`src/rtl/interrupt_scheduler_mipi_if.sv`:
```
// interrupt_scheduler_mipi_if: controller status/mask/clear and CPU vector handshake bundle
interface interrupt_scheduler_mipi_if #(
    parameter int NUM_SRC   = 8,
    parameter int VEC_WIDTH = 3
);
    logic                 sched_en;
    logic [NUM_SRC-1:0]   status;
    logic [NUM_SRC-1:0]   src_mask;
    logic                 irq_ack;
    logic                 irq_valid;
    logic [VEC_WIDTH-1:0] irq_vector;
    logic [NUM_SRC-1:0]   interrupt_clear;
    logic                 spurious;
    logic                 busy;
    logic [15:0]          served_cnt;
    logic                 timeout;
    modport slave (
        input  sched_en, status, src_mask, irq_ack,
        output irq_valid, irq_vector, interrupt_clear, spurious, busy, served_cnt, timeout
    );
    modport master (
        output sched_en, status, src_mask, irq_ack,
        input  irq_valid, irq_vector, interrupt_clear, spurious, busy, served_cnt, timeout
    );
endinterface

```
`src/rtl/interrupt_scheduler_mipi.sv`:
```
// interrupt_scheduler_mipi: round-robin presentation of pending interrupts with ack, clear pulse and holdoff
// Optional ack timeout with forced clear enabled by INTERRUPT_SCHED_TIMEOUT_EN.
module interrupt_scheduler_mipi #(
    parameter int NUM_SRC   = 8,
    parameter int VEC_WIDTH = 3,
    parameter int HOLDOFF   = 4,
    parameter int TIMEOUT   = 1023
) (
    input logic sys_clk,
    input logic rst,
    interrupt_scheduler_mipi_if.slave bus
);
    typedef enum logic [2:0] {IDLE, ARB, PRESENT, CLEAR, HOLD} state_t;
    state_t               state;
    logic [VEC_WIDTH-1:0] rr_ptr;
    logic [VEC_WIDTH-1:0] pick;
    logic [3:0]           hold_cnt;
    logic [NUM_SRC-1:0]   pend;
    logic [NUM_SRC-1:0]   rot;
    if (HOLDOFF < 1 || HOLDOFF > 15 || TIMEOUT < 1 || TIMEOUT > 1023) begin : g_bad_cfg
        $error("interrupt_scheduler_mipi: HOLDOFF or TIMEOUT out of range");
    end
    assign pend = bus.status & bus.src_mask;
    assign rot  = NUM_SRC'({pend, pend} >> rr_ptr);
    assign bus.busy = state != IDLE;
    // rot[0] is the rr_ptr position, so the lowest set bit of rot is the round-robin winner
    always_comb begin
        pick = rr_ptr;
        for (int i = NUM_SRC - 1; i >= 0; i--)
            if (rot[i]) pick = (int'(rr_ptr) + i >= NUM_SRC) ? VEC_WIDTH'(int'(rr_ptr) + i - NUM_SRC)
                                                             : VEC_WIDTH'(int'(rr_ptr) + i);
    end
`ifdef INTERRUPT_SCHED_TIMEOUT_EN
    logic [9:0] tmo_cnt;
`else
    assign bus.timeout = 1'b0;
`endif
    always_ff @(posedge sys_clk) begin
        if (rst) begin
            state               <= IDLE;
            rr_ptr              <= '0;
            hold_cnt            <= '0;
            bus.irq_valid       <= 1'b0;
            bus.irq_vector      <= '0;
            bus.interrupt_clear <= '0;
            bus.spurious        <= 1'b0;
            bus.served_cnt      <= '0;
`ifdef INTERRUPT_SCHED_TIMEOUT_EN
            tmo_cnt             <= '0;
            bus.timeout         <= 1'b0;
`endif
        end else begin
            bus.interrupt_clear <= '0;
            bus.spurious        <= 1'b0;
            case (state)
                IDLE: if (bus.sched_en && |pend) state <= ARB;
                ARB: begin
                    state <= |pend ? PRESENT : IDLE;
                    if (|pend) bus.irq_vector <= pick;
`ifdef INTERRUPT_SCHED_TIMEOUT_EN
                    tmo_cnt <= '0;
`endif
                end
                PRESENT: begin
                    if (bus.irq_ack && bus.irq_valid) begin
                        state         <= CLEAR;
                        bus.irq_valid <= 1'b0;
                        if (bus.served_cnt != 16'hFFFF) bus.served_cnt <= bus.served_cnt + 16'd1;
                    end
`ifdef INTERRUPT_SCHED_TIMEOUT_EN
                    else if (bus.irq_valid && tmo_cnt == 10'(TIMEOUT - 1)) begin
                        state         <= CLEAR;
                        bus.irq_valid <= 1'b0;
                        bus.timeout   <= 1'b1;
                    end
`endif
                    else if (!bus.status[bus.irq_vector]) begin
                        state         <= IDLE;
                        bus.irq_valid <= 1'b0;
                        bus.spurious  <= 1'b1;
                    end else begin
                        bus.irq_valid <= 1'b1;
`ifdef INTERRUPT_SCHED_TIMEOUT_EN
                        tmo_cnt <= tmo_cnt + 10'(bus.irq_valid);
`endif
                    end
                end
                CLEAR: begin
                    state               <= HOLD;
                    bus.interrupt_clear <= NUM_SRC'(1) << bus.irq_vector;
                    rr_ptr              <= (bus.irq_vector == VEC_WIDTH'(NUM_SRC - 1)) ? '0 : bus.irq_vector + 1'b1;
                    hold_cnt            <= 4'(HOLDOFF - 1);
                end
                HOLD: begin
                    if (hold_cnt == '0) state <= IDLE;
                    else hold_cnt <= hold_cnt - 4'd1;
                end
                default: state <= IDLE;
            endcase
        end
    end
endmodule

```
`src/flat_wrapper.sv`:
```
// flat-port wrapper written by rule: the top's interface ports become plain ports
module interrupt_scheduler_mipi_flat 
#(
    parameter int NUM_SRC   = 8,
    parameter int VEC_WIDTH = 3,
    parameter int HOLDOFF   = 4,
    parameter int TIMEOUT   = 1023
)
  (sys_clk, rst, bus_sched_en, bus_status, bus_src_mask, bus_irq_ack, bus_irq_valid, bus_irq_vector, bus_interrupt_clear, bus_spurious, bus_busy, bus_served_cnt, bus_timeout);
  interrupt_scheduler_mipi_if #(.NUM_SRC(NUM_SRC), .VEC_WIDTH(VEC_WIDTH)) bus_i ();
  input logic sys_clk;
  input logic rst;
  input wire logic [$bits(bus_i.sched_en)-1:0] bus_sched_en;
  input wire logic [$bits(bus_i.status)-1:0] bus_status;
  input wire logic [$bits(bus_i.src_mask)-1:0] bus_src_mask;
  input wire logic [$bits(bus_i.irq_ack)-1:0] bus_irq_ack;
  output wire logic [$bits(bus_i.irq_valid)-1:0] bus_irq_valid;
  output wire logic [$bits(bus_i.irq_vector)-1:0] bus_irq_vector;
  output wire logic [$bits(bus_i.interrupt_clear)-1:0] bus_interrupt_clear;
  output wire logic [$bits(bus_i.spurious)-1:0] bus_spurious;
  output wire logic [$bits(bus_i.busy)-1:0] bus_busy;
  output wire logic [$bits(bus_i.served_cnt)-1:0] bus_served_cnt;
  output wire logic [$bits(bus_i.timeout)-1:0] bus_timeout;
  assign bus_i.sched_en = bus_sched_en;
  assign bus_i.status = bus_status;
  assign bus_i.src_mask = bus_src_mask;
  assign bus_i.irq_ack = bus_irq_ack;
  assign bus_irq_valid = bus_i.irq_valid;
  assign bus_irq_vector = bus_i.irq_vector;
  assign bus_interrupt_clear = bus_i.interrupt_clear;
  assign bus_spurious = bus_i.spurious;
  assign bus_busy = bus_i.busy;
  assign bus_served_cnt = bus_i.served_cnt;
  assign bus_timeout = bus_i.timeout;
  interrupt_scheduler_mipi #(.NUM_SRC(NUM_SRC), .VEC_WIDTH(VEC_WIDTH), .HOLDOFF(HOLDOFF), .TIMEOUT(TIMEOUT)) u_core (.sys_clk(sys_clk), .rst(rst), .bus(bus_i));
endmodule
```
`config.mk`:
```
export PLATFORM = ihp-sg13g2
export DESIGN_NAME = interrupt_scheduler_mipi_flat
export DESIGN_NICKNAME = d
export VERILOG_FILES = /design/src/rtl/interrupt_scheduler_mipi_if.sv /design/src/rtl/interrupt_scheduler_mipi.sv /design/src/flat_wrapper.sv
export SDC_FILE = /design/constraint.sdc
export NUM_CORES = 1
export LEC_CHECK = 0
export BUFFER_PORTS_ARGS = -buffer_cell sg13g2_buf_4
export CAP_MARGIN = 10
export CORE_ASPECT_RATIO = 1.4
export CORE_UTILIZATION = 29
export CTS_CLUSTER_DIAMETER = 30
export DETAILED_ROUTE_END_ITERATION = 12
export PLACE_DENSITY_LB_ADDON = 0.2
export SLEW_MARGIN = 20
export SYNTH_ARGS = -nofsm -noshare
export SYNTH_HDL_FRONTEND = slang
export SYNTH_SLANG_ARGS = --single-unit
```
`constraint.sdc`:
```
create_clock -name sys_clk -period 1.4 [get_ports sys_clk]
set_input_delay 0.28 -clock sys_clk [delete_from_list [all_inputs] [get_ports sys_clk]]
set_output_delay 0.28 -clock sys_clk [all_outputs]
set_load 0.02 [all_outputs]
```
==> results by group, run 1 <==
Worst setup path
  – Nature of the critical path endpoint: register
  – Worst R2R End: u_core.bus.irq_vector[1]
  – Worst R2R Setup Slack: 4 ps
  – Critical Path, Cell by Cell: buf_8 > nand3b_1 > nand2_1 > buf_1 > mux4_1 > nor4_2 > o21ai_1 > and4_1 > nor4_2
  – Critical path required time: 1430 ps
  – Cells on worst reg2reg path: 9
  – Crit path kind: reg -> reg
  – Most common cell on crit path: nor4_2
  – Worst r2r src: u_core.rr_ptr[1]
  – Highest-delay cell along the critical path: dfrbpq_2
  – Crit path arrival time: 1430 ps
  – Critical Path Fanout Max: 7
  – Delay of the slowest critical-path stage: 260 ps
  – CP Launch Type: register

Timing
  – Worst slew pin tran: 233.6 ps
  – Fin crit share: 0.9974
  – Pins over their fanout limit: 0
  – Tmin final: 1396 ps
  – Final Setup Violations: 0
  – Number of hold violations in the final report: 0
  – Max Freq: 716.1 MHz
  – Final setup margin: 3.595 ps
  – Max_slew headroom: 0.9069
  – Clock Skews: 3.012 ps
  – Max Transition Viols Final: 0
  – RSZ-0062 raised after global routing: yes
  – Hold slack: 278.9 ps

Clock network
  – H-Tree Level Count: 3
  – Reg clk slew, reported paths: 30 ps
  – CTS tree: built
  – Num CTS Buffers: 9
  – Root buf cell: buf_8
  – Clock tree buffer depth: 2
  – Clock sink count: 39
  – Insertion delay to the later sink of the worst-skew pair: 170 ps

Global routing
  – Largest net degree at the start of global routing: 9
  – Remaining Overflow, GRT: 0
  – GRT Total Usage: 0.05550
  – Antenna violations before repair: 0
  – First-pass GRT wire length: 17.50 mm
  – Vias in the first global route: 2691

Finish
  – Area growth syn-to-layout: 33.84%
  – Fin area: 6717 sq um
  – Post-Layout Cell Count: 474
  – Fin nets: 495
  – Antenna Cells: 0
  – Share of cells above drive strength 1: 0.1920

Pwr
  – Logic pwr share: 0.132
  – Total power: 2665 uW
  – Switch share: 0.1812
  – Switching power: 483.0 uW
  – Internal Power: 2181 uW
  – Worst vdd ir: 6.206 mV
  – Clock power share: 0.285
  – Sequential power share: 0.582
  – Power Density: 396.8 nW/um^2
  – Static Leak: 0.6609 uW

Floorplanning
  – Die height: 190.7 microns
  – N_taps: 0
  – Core footprint: 16770 sq um
  – Starting Density: 0.2994
  – I/O pin count: 51
  – Total die area: 27870 sq um
  – Rows: 40
  – Die width: 146.2 microns

Placed design
  – I/O Buffers: 49
  – GP Congestion: 0.5157
  – DP Worst Slack: -87.22 ps
  – Area after DPL: 6298 sq um
  – DP Wirelength: 9.059 mm
  – DP Cell Count: 447

Drt
  – Final wirelength: 11.17 mm
  – First-iteration detailed-routing DRC count: 222
  – First drt pass iteration count: 4
  – DRC: 0
  – DR vias: 2668
  – Via density: 5.629
  – WL per Instance: 23.56 microns
  – Post-route ant nets: 0

Synth
  – YS warnings: 1
  – Post-Syn Area: 5019 sq um
  – Syn_area_per_cell: 16.35 sq um
  – Seq/Total Area, Yosys: 0.3807
  – Syn Inst Count: 307
  – Yosys cell types: 38
  – Seq cells post-synth: 39

Hold path
  – WHS Endpoint: u_core.bus.irq_vector[0]
  – Hold Path Origin: rst
  – Hold path cells: 2
  – Hold WC Path Type: in -> reg

Flow run
  – Max-cap violations: 0

Run status
  – Status: complete, no violations
how the worst max path moves through the flow:
stage	endpoint	slack, ps	from
final	u_core.bus.irq_vector[1]	4	u_core.rr_ptr[1]
after floorplan	u_core.bus.irq_vector[1]	140	u_core.rr_ptr[1]
after CTS	u_core.bus.irq_vector[1]	8	u_core.rr_ptr[1]
after global routing	u_core.bus.irq_vector[1]	-90	u_core.rr_ptr[1]
after detailed placement	u_core.bus.irq_vector[1]	-90	bus_status[7]
after global placement	u_core.bus.irq_vector[1]	-70	u_core.rr_ptr[1]
cells by family (layout without fill, tap and decap cells):
kind of cell,after synthesis,count (layout),synth area share
compound gates,60,60,0.1156
xor+xnor,14,14,0.04049
buf+inv,26,155,0.06797
flops,39,39,0.3807
mux,27,27,0.1428
other cells,2,40,0.002892
simple gates,139,139,0.2495
stage by stage:
step,setup TNS (ps),utilization
after floorplan,0,-
after global placement,-124.1,0.3756
after detailed placement,-173.7,0.3756
after CTS,0,0.3896
after global routing,-241.4,0.4006
final,0,0.4006
cells in the mapped netlist (all sizes together):
master	count	area, sq um
and3	3	38.10
nor2	39	286.7
tielo	1	7.258
and2	4	36.29
inv	9	54.43
or2	1	9.072
nor4	8	108.9
mux2	16	297.6
buf	17	286.7
a21o	1	12.70
and4	4	58.06
nand3b	4	50.80
nand2b	6	54.43
nand2	27	196.0
dfrbpq	39	1911
nand3	19	172.4
xnor2	5	72.58
mux4	11	419.1
xor2	9	130.6
tiehi	1	7.258
or3	2	25.40
o21ai	23	208.7
a21oi	25	232.2
a221oi	2	29.03
nand4	5	54.43
a22oi	9	97.64
nor2b	6	61.69
nor3	11	99.79
layout by cell type, fill, tap and decap left out, drive strengths merged, types with 5 or more instances in the layout:
master	n
a21oi	25
a22oi	9
buf	145
dfrbpq	39
inv	10
mux2	16
mux4	11
nand2	27
nand2b	6
nand3	19
nand4	5
nor2	39
nor2b	6
nor3	11
nor4	8
o21ai	23
tiehi	39
xnor2	5
xor2	9
worst max-delay path, delay by kind of cell (launching register included):
kind	cells	cell delay, ps
AOI/OAI and AO/OA	1	90
buffers and inverters	2	180
DFF	1	260
muxes	1	220
and+or+nand+nor	5	520
layout make-up:
cell class | instances | area, sq um
fill | 1084 | 10050
multi-input combinational | 240 | 2776
sequential | 39 | 1912
timing repair buffer | 136 | 1466
tie | 40 | 290.3
clock buffer | 9 | 212.3
inverter | 9 | 54.43
clock inverter | 1 | 5.443
per-layer routing:
layer | wire length (microns) | part of all wire | vias to the layer above | global-route usage
Metal3 | 4588 | 0.41 | 48 | 0.07944
Metal5 | 0 | 0 | - | 0
Metal2 | 6297 | 0.56 | 1170 | 0.1514
Metal1 | - | - | 1450 | -
Metal4 | 281 | 0.025 | 0 | 0
power groups by stage:
stage | sequential, uW | clock (uW) | combinational [uW]
2_1_floorplan | 1560 | 0 | 201
5_1_grt | 1550 | 832 | 388
3_3_place_gp | 1570 | 0 | 341
6_report | 1550 | 760 | 353
4_1_cts | 1550 | 785 | 343
3_5_place_dp | 1570 | 0 | 341
flip-flops by register name, indices dropped and copies added (netlist names):
register and cells:
u_core.state 3, u_core.bus.served_cnt 16, u_core.bus.interrupt_clear 8, u_core.rr_ptr 3, u_core.hold_cnt 4, u_core.bus.irq_valid 1, u_core.bus.irq_vector 3, u_core.bus.spurious 1
timing repair:
action                     in CTS  in global routing
pin swaps                       0                 12
hold buffers                    0                  0
setup endpoints to repair       3                  5
setup buffers                   2                 15
gates resized for setup         1                 13
Power figures use the tool's default switching activity.
==> run 2: changes to the inputs <==
--- a/config.mk
+++ b/config.mk
@@ -7,7 +7,7 @@
 export LEC_CHECK = 0
 export BUFFER_PORTS_ARGS = -buffer_cell sg13g2_buf_4
 export CAP_MARGIN = 10
-export CORE_ASPECT_RATIO = 1.4
+export CORE_ASPECT_RATIO = 0.5
 export CORE_UTILIZATION = 29
 export CTS_CLUSTER_DIAMETER = 30
 export DETAILED_ROUTE_END_ITERATION = 12
==> results by group, run 2 (synthesized netlist as in run 1, its figures left out) <==
Run status
  – Status: complete, no violations

Global routing
  – First-pass GRT wire length: 17.26 mm
  – GRT Total Usage: 0.05295
  – Largest net degree at the start of global routing: 9
  – Remaining Overflow, GRT: 0
  – Antenna violations before repair: 0
  – Vias in the first global route: 2786

Pwr
  – Worst vdd ir: 5.156 mV
  – Power Density: 395.8 nW/um^2
  – Static Leak: 0.6635 uW

Clock network
  – Hold-fix buffer count after cts: 0
  – Insertion delay to the later sink of the worst-skew pair: 170 ps
  – Root buf cell: buf_8
  – CTS tree: built
  – H-Tree Level Count: 3
  – Clock tree buffer depth: 2
  – Clock sink count: 39
  – Num CTS Buffers: 9
  – Reg clk slew, reported paths: 30 ps

Hold path
  – Hold path cells: 2
  – Hold WC Path Type: in -> reg
  – Hold Path Origin: rst
  – WHS Endpoint: u_core.rr_ptr[1]

Drt
  – Via density: 5.516
  – Post-route ant nets: 0
  – WL per Instance: 22.12 microns
  – Final wirelength: 10.64 mm
  – First-iteration detailed-routing DRC count: 106
  – DR vias: 2653
  – DRC: 0
  – First drt pass iteration count: 4

Timing
  – Max Freq: 723.1 MHz
  – Worst slew pin tran: 225.1 ps
  – Max_slew headroom: 0.9102
  – Pins over their fanout limit: 0
  – Clock Skews: 3.251 ps
  – Max Transition Viols Final: 0
  – Number of hold violations in the final report: 0
  – Fin crit share: 0.9879
  – Tmin final: 1383 ps
  – RSZ-0062 raised after global routing: yes
  – Final Setup Violations: 0

Worst setup path
  – Crit path kind: reg -> reg
  – Nature of the critical path endpoint: register
  – Critical path required time: 1450 ps
  – Critical Path Fanout Max: 5
  – Cells on worst reg2reg path: 8
  – Worst R2R End: u_core.bus.irq_vector[2]
  – CP Launch Type: register
  – Crit path arrival time: 1430 ps
  – Worst R2R Setup Slack: 20 ps
  – Worst r2r src: u_core.rr_ptr[1]

Floorplanning
  – Die width: 221.0 microns
  – Die height: 128.0 microns
  – Total die area: 28300 sq um
  – Starting Density: 0.2978
  – Core footprint: 16850 sq um
  – Rows: 24
  – N_taps: 0
  – I/O pin count: 51

Flow run
  – Max-cap violations: 0

Placed design
  – DP Wirelength: 8.785 mm
  – DP Cell Count: 465
  – Area after DPL: 6434 sq um
  – I/O Buffers: 49
  – GP Congestion: 0.4967

Finish
  – Share of cells above drive strength 1: 0.1871
  – Post-Layout Cell Count: 481
  – Largest register FFs: 16
  – Top reg by flops: u_core.bus.served_cnt
  – Regs by FF count: u_core.bus.served_cnt x16, u_core.bus.interrupt_clear x8, u_core.hold_cnt x4
  – Fin nets: 502
  – Most frequent cells in the layout: buf_1, buf_4, tiehi
  – Area growth syn-to-layout: 34.35%
  – Commonest non-fill, non-tap cell in the layout: buf_1
  – Fin area: 6742 sq um
  – Antenna Cells: 0
## run 2: power by group
| group | switching (uW) | internal [uW] |
|---|---|---|
| registers | 14.0 | 1540 |
| clock network | 286 | 473 |
| logic | 185 | 174 |
## run 2: through the flow
step	TNS (ps)	hold slack [ps]	total power, uW	setup WS (ps)	util
floorplan	0	269.0	1764	141.7	-
global placement	-84.65	291.4	1920	-36.34	0.3818
detailed placement	-145.1	287.5	1918	-52.29	0.3818
CTS	0	266.7	2691	18.01	0.3957
finish	0	271.8	2668	17.00	0.4001
global route	-227.1	254.2	2785	-88.01	0.4001
## run 2: what timing repair did
action	4_1_cts	5_1_grt
setup endpoints to repair	3	7
resized for setup	2	8
pin swaps	1	10
setup buffers	0	6
## run 2: critical path: stages, from the launching register on
cell      delay, ps
dfrbpq_2        220
buf_2           100
inv_4            40
mux2_1          170
mux4_1          250
o21ai_1          80
mux2_1          120
nor4_1          170
o21ai_1         100
## run 2: area by class of cell
class | instances | area, sq um
inverters | 9 | 58.06
clock buffers | 9 | 212.3
clock inverters | 1 | 5.443
repair buffers | 143 | 1493
fillers | 1087 | 10110
multi-input cells | 240 | 2771
tie cells | 40 | 290.3
flip-flops and latches | 39 | 1912
## run 2: how the worst max path moves through the flow
stage	cells after the start	slack, ps	startpoint	end
floorplan	9	140	u_core.rr_ptr[1]	u_core.bus.irq_vector[1]
global placement	10	-40	bus_src_mask[1]	u_core.bus.irq_vector[0]
detailed placement	9	-50	bus_src_mask[0]	u_core.bus.irq_vector[1]
CTS	8	20	u_core.rr_ptr[1]	u_core.bus.irq_vector[1]
global route	8	-90	u_core.rr_ptr[1]	u_core.bus.irq_vector[2]
finish	8	20	u_core.rr_ptr[1]	u_core.bus.irq_vector[2]
## run 2: per-layer routing
| metal | GRT usage | wire length (microns) |
|---|---|---|
| Metal4 | 0 | 82 |
| Metal3 | 0.08385 | 4622 |
| Metal5 | 0 | 0 |
| Metal2 | 0.1340 | 5935 |
==> run 3: changes to the inputs <==
--- a/config.mk
+++ b/config.mk
@@ -5,13 +5,13 @@
 export SDC_FILE = /design/constraint.sdc
 export NUM_CORES = 1
 export LEC_CHECK = 0
-export BUFFER_PORTS_ARGS = -buffer_cell sg13g2_buf_4
+export BUFFER_PORTS_ARGS = -buffer_cell sg13g2_buf_2
 export CAP_MARGIN = 10
 export CORE_ASPECT_RATIO = 0.5
 export CORE_UTILIZATION = 29
 export CTS_CLUSTER_DIAMETER = 30
 export DETAILED_ROUTE_END_ITERATION = 12
-export PLACE_DENSITY_LB_ADDON = 0.2
+export PLACE_DENSITY_LB_ADDON = 0.1
 export SLEW_MARGIN = 20
 export SYNTH_ARGS = -nofsm -noshare
 export SYNTH_HDL_FRONTEND = slang
==> results by group, run 3 (synthesized netlist as in run 1, its figures left out) <==
Run status
  – Status: finished, violations left
  – Failing checks: setup timing

Worst setup path
  – Critical Path, Cell by Cell: buf_8 > nand3b_1 > buf_4 > and2_2 > buf_1 > buf_1 > mux2_1 > nor2_1 > o21ai_1 > nand4_1 > o21ai_1
  – Nature of the critical path endpoint: register
  – Crit path arrival time: 1470 ps
  – CP top delay family: simple AND/OR/NAND/NOR gates
  – Crit path kind: reg -> reg
  – Highest-delay cell along the critical path: dfrbpq_2
  – Critical Path Fanout Max: 8
  – Worst R2R Setup Slack: -30 ps
  – Critical path required time: 1440 ps
  – Buf+Inv Stages, Crit Path: 4
  – Delay of the slowest critical-path stage: 230 ps
  – CP Launch Type: register

Placed design
  – DP Wirelength: 9.158 mm
  – DP Worst Slack: -126.6 ps
  – I/O Buffers: 49
  – GP Congestion: 0.4888
  – DP Cell Count: 457

Floorplanning
  – N_taps: 0
  – Core footprint: 16850 sq um
  – Total die area: 28300 sq um
  – Die height: 128.0 microns
  – Rows: 24
  – I/O pin count: 51
  – Die width: 221.0 microns
  – Starting Density: 0.2978

Global routing
  – Remaining Overflow, GRT: 0
  – First-pass GRT wire length: 17.62 mm
  – GRT Total Usage: 0.05463
  – Largest net degree at the start of global routing: 9
  – Vias in the first global route: 2747
  – Antenna violations before repair: 0

Finish
  – Finished Core Util: 0.3840
  – Antenna Cells: 0
  – Fin nets: 500
  – Share of cells above drive strength 1: 0.1942
  – Area growth syn-to-layout: 28.96%
  – Most frequent cells in the layout: buf_1, buf_2, tiehi
  – Commonest non-fill, non-tap cell in the layout: buf_1
  – Regs by FF count: u_core.bus.served_cnt x16, u_core.bus.interrupt_clear x8, u_core.hold_cnt x4
  – Largest register FFs: 16
  – Top reg by flops: u_core.bus.served_cnt
  – Post-Layout Cell Count: 479

Drt
  – DR vias: 2671
  – Metal3 wire length: 4.896 mm
  – Final wirelength: 11.28 mm
  – Top sig layer: Metal4
  – Metal4 wire length: 139 microns
  – First drt pass iteration count: 4
  – Wl on Metal2: 6.241 mm
  – Post-route ant nets: 0
  – First-iteration detailed-routing DRC count: 145
  – WL per Instance: 23.54 microns
  – DRC: 0
  – Via density: 5.576

Timing
  – Final Setup Violations: 3
  – Pins over their fanout limit: 0
  – Final setup margin: -26.26 ps
  – Number of hold violations in the final report: 0
  – Max Freq: 701.1 MHz
  – TNS Setup: -76.80 ps
  – Max_slew headroom: 0.9059
  – Max Transition Viols Final: 0
  – Clock Skews: 3.793 ps
  – RSZ-0062 raised after global routing: yes
  – Hold slack: 292.5 ps
  – Worst slew pin tran: 235.8 ps
  – Fin crit share: 1.019
  – Tmin final: 1426 ps

Clock network
  – Clock tree buffer depth: 2
  – Insertion delay to the later sink of the worst-skew pair: 170 ps
  – Reg clk slew, reported paths: 30 ps
  – H-Tree Level Count: 3
  – Num CTS Buffers: 9
  – Root buf cell: buf_8
  – CTS tree: built
  – Clock sink count: 39

Pwr
  – Worst vdd ir: 3.966 mV
  – Static Leak: 0.6754 uW
  – Power Density: 412.7 nW/um^2

Hold path
  – Hold WC Path Type: reg -> reg

Flow run
  – Max-cap violations: 0
## run 3: area by class of cell
type	instances	area [sq um]
fill	1100	10380
tie	40	290.3
clock inverter	1	5.443
sequential	39	1912
inverter	9	54.43
multi-input combinational	240	2776
timing repair buffer	141	1221
clock buffer	9	212.3
## run 3: layer usage
layer,vias to the layer above,global-route usage
Metal1,1451,-
Metal4,0,0
Metal3,37,0.08495
Metal5,-,0
Metal2,1183,0.1403
## run 3: final timing paths
path | start | end | depth (start not counted)
min | u_core.hold_cnt[3] | u_core.hold_cnt[3] | 2
min reg2reg | u_core.hold_cnt[3] | u_core.hold_cnt[3] | 2
max | u_core.rr_ptr[1] | u_core.bus.irq_vector[2] | 11
max reg2reg | u_core.rr_ptr[1] | u_core.bus.irq_vector[2] | 11
## run 3: timing repair
item                                    4_1_cts  5_1_grt
resized for setup                            10        3
setup buffers                                 6        7
endpoints found under the setup margin        3        3
cloned                                        0        0
hold endpoints to repair                      0        0
hold buffers                                  0        0
pin swaps                                     5        4
## run 3: worst min-delay path, delay by kind of cell, from the launching register on
family / cells / cell delay (ps)
flops: 1 / 180
compound gates: 1 / 30
simple gates: 1 / 50
## run 3: where the power goes
part           internal [uW]  switching (uW)  total, uW
Clock                    474             300        774
Combinational            159             189        348
Sequential              1540            12.9       1550
## run 3: metrics by stage
stage	area [sq um]	power (uW)
CTS	6410	2693
finish	6472	2671
detailed placement	6078	1897
global route	6472	2783
global placement	6078	1897
floorplan	5294	1764
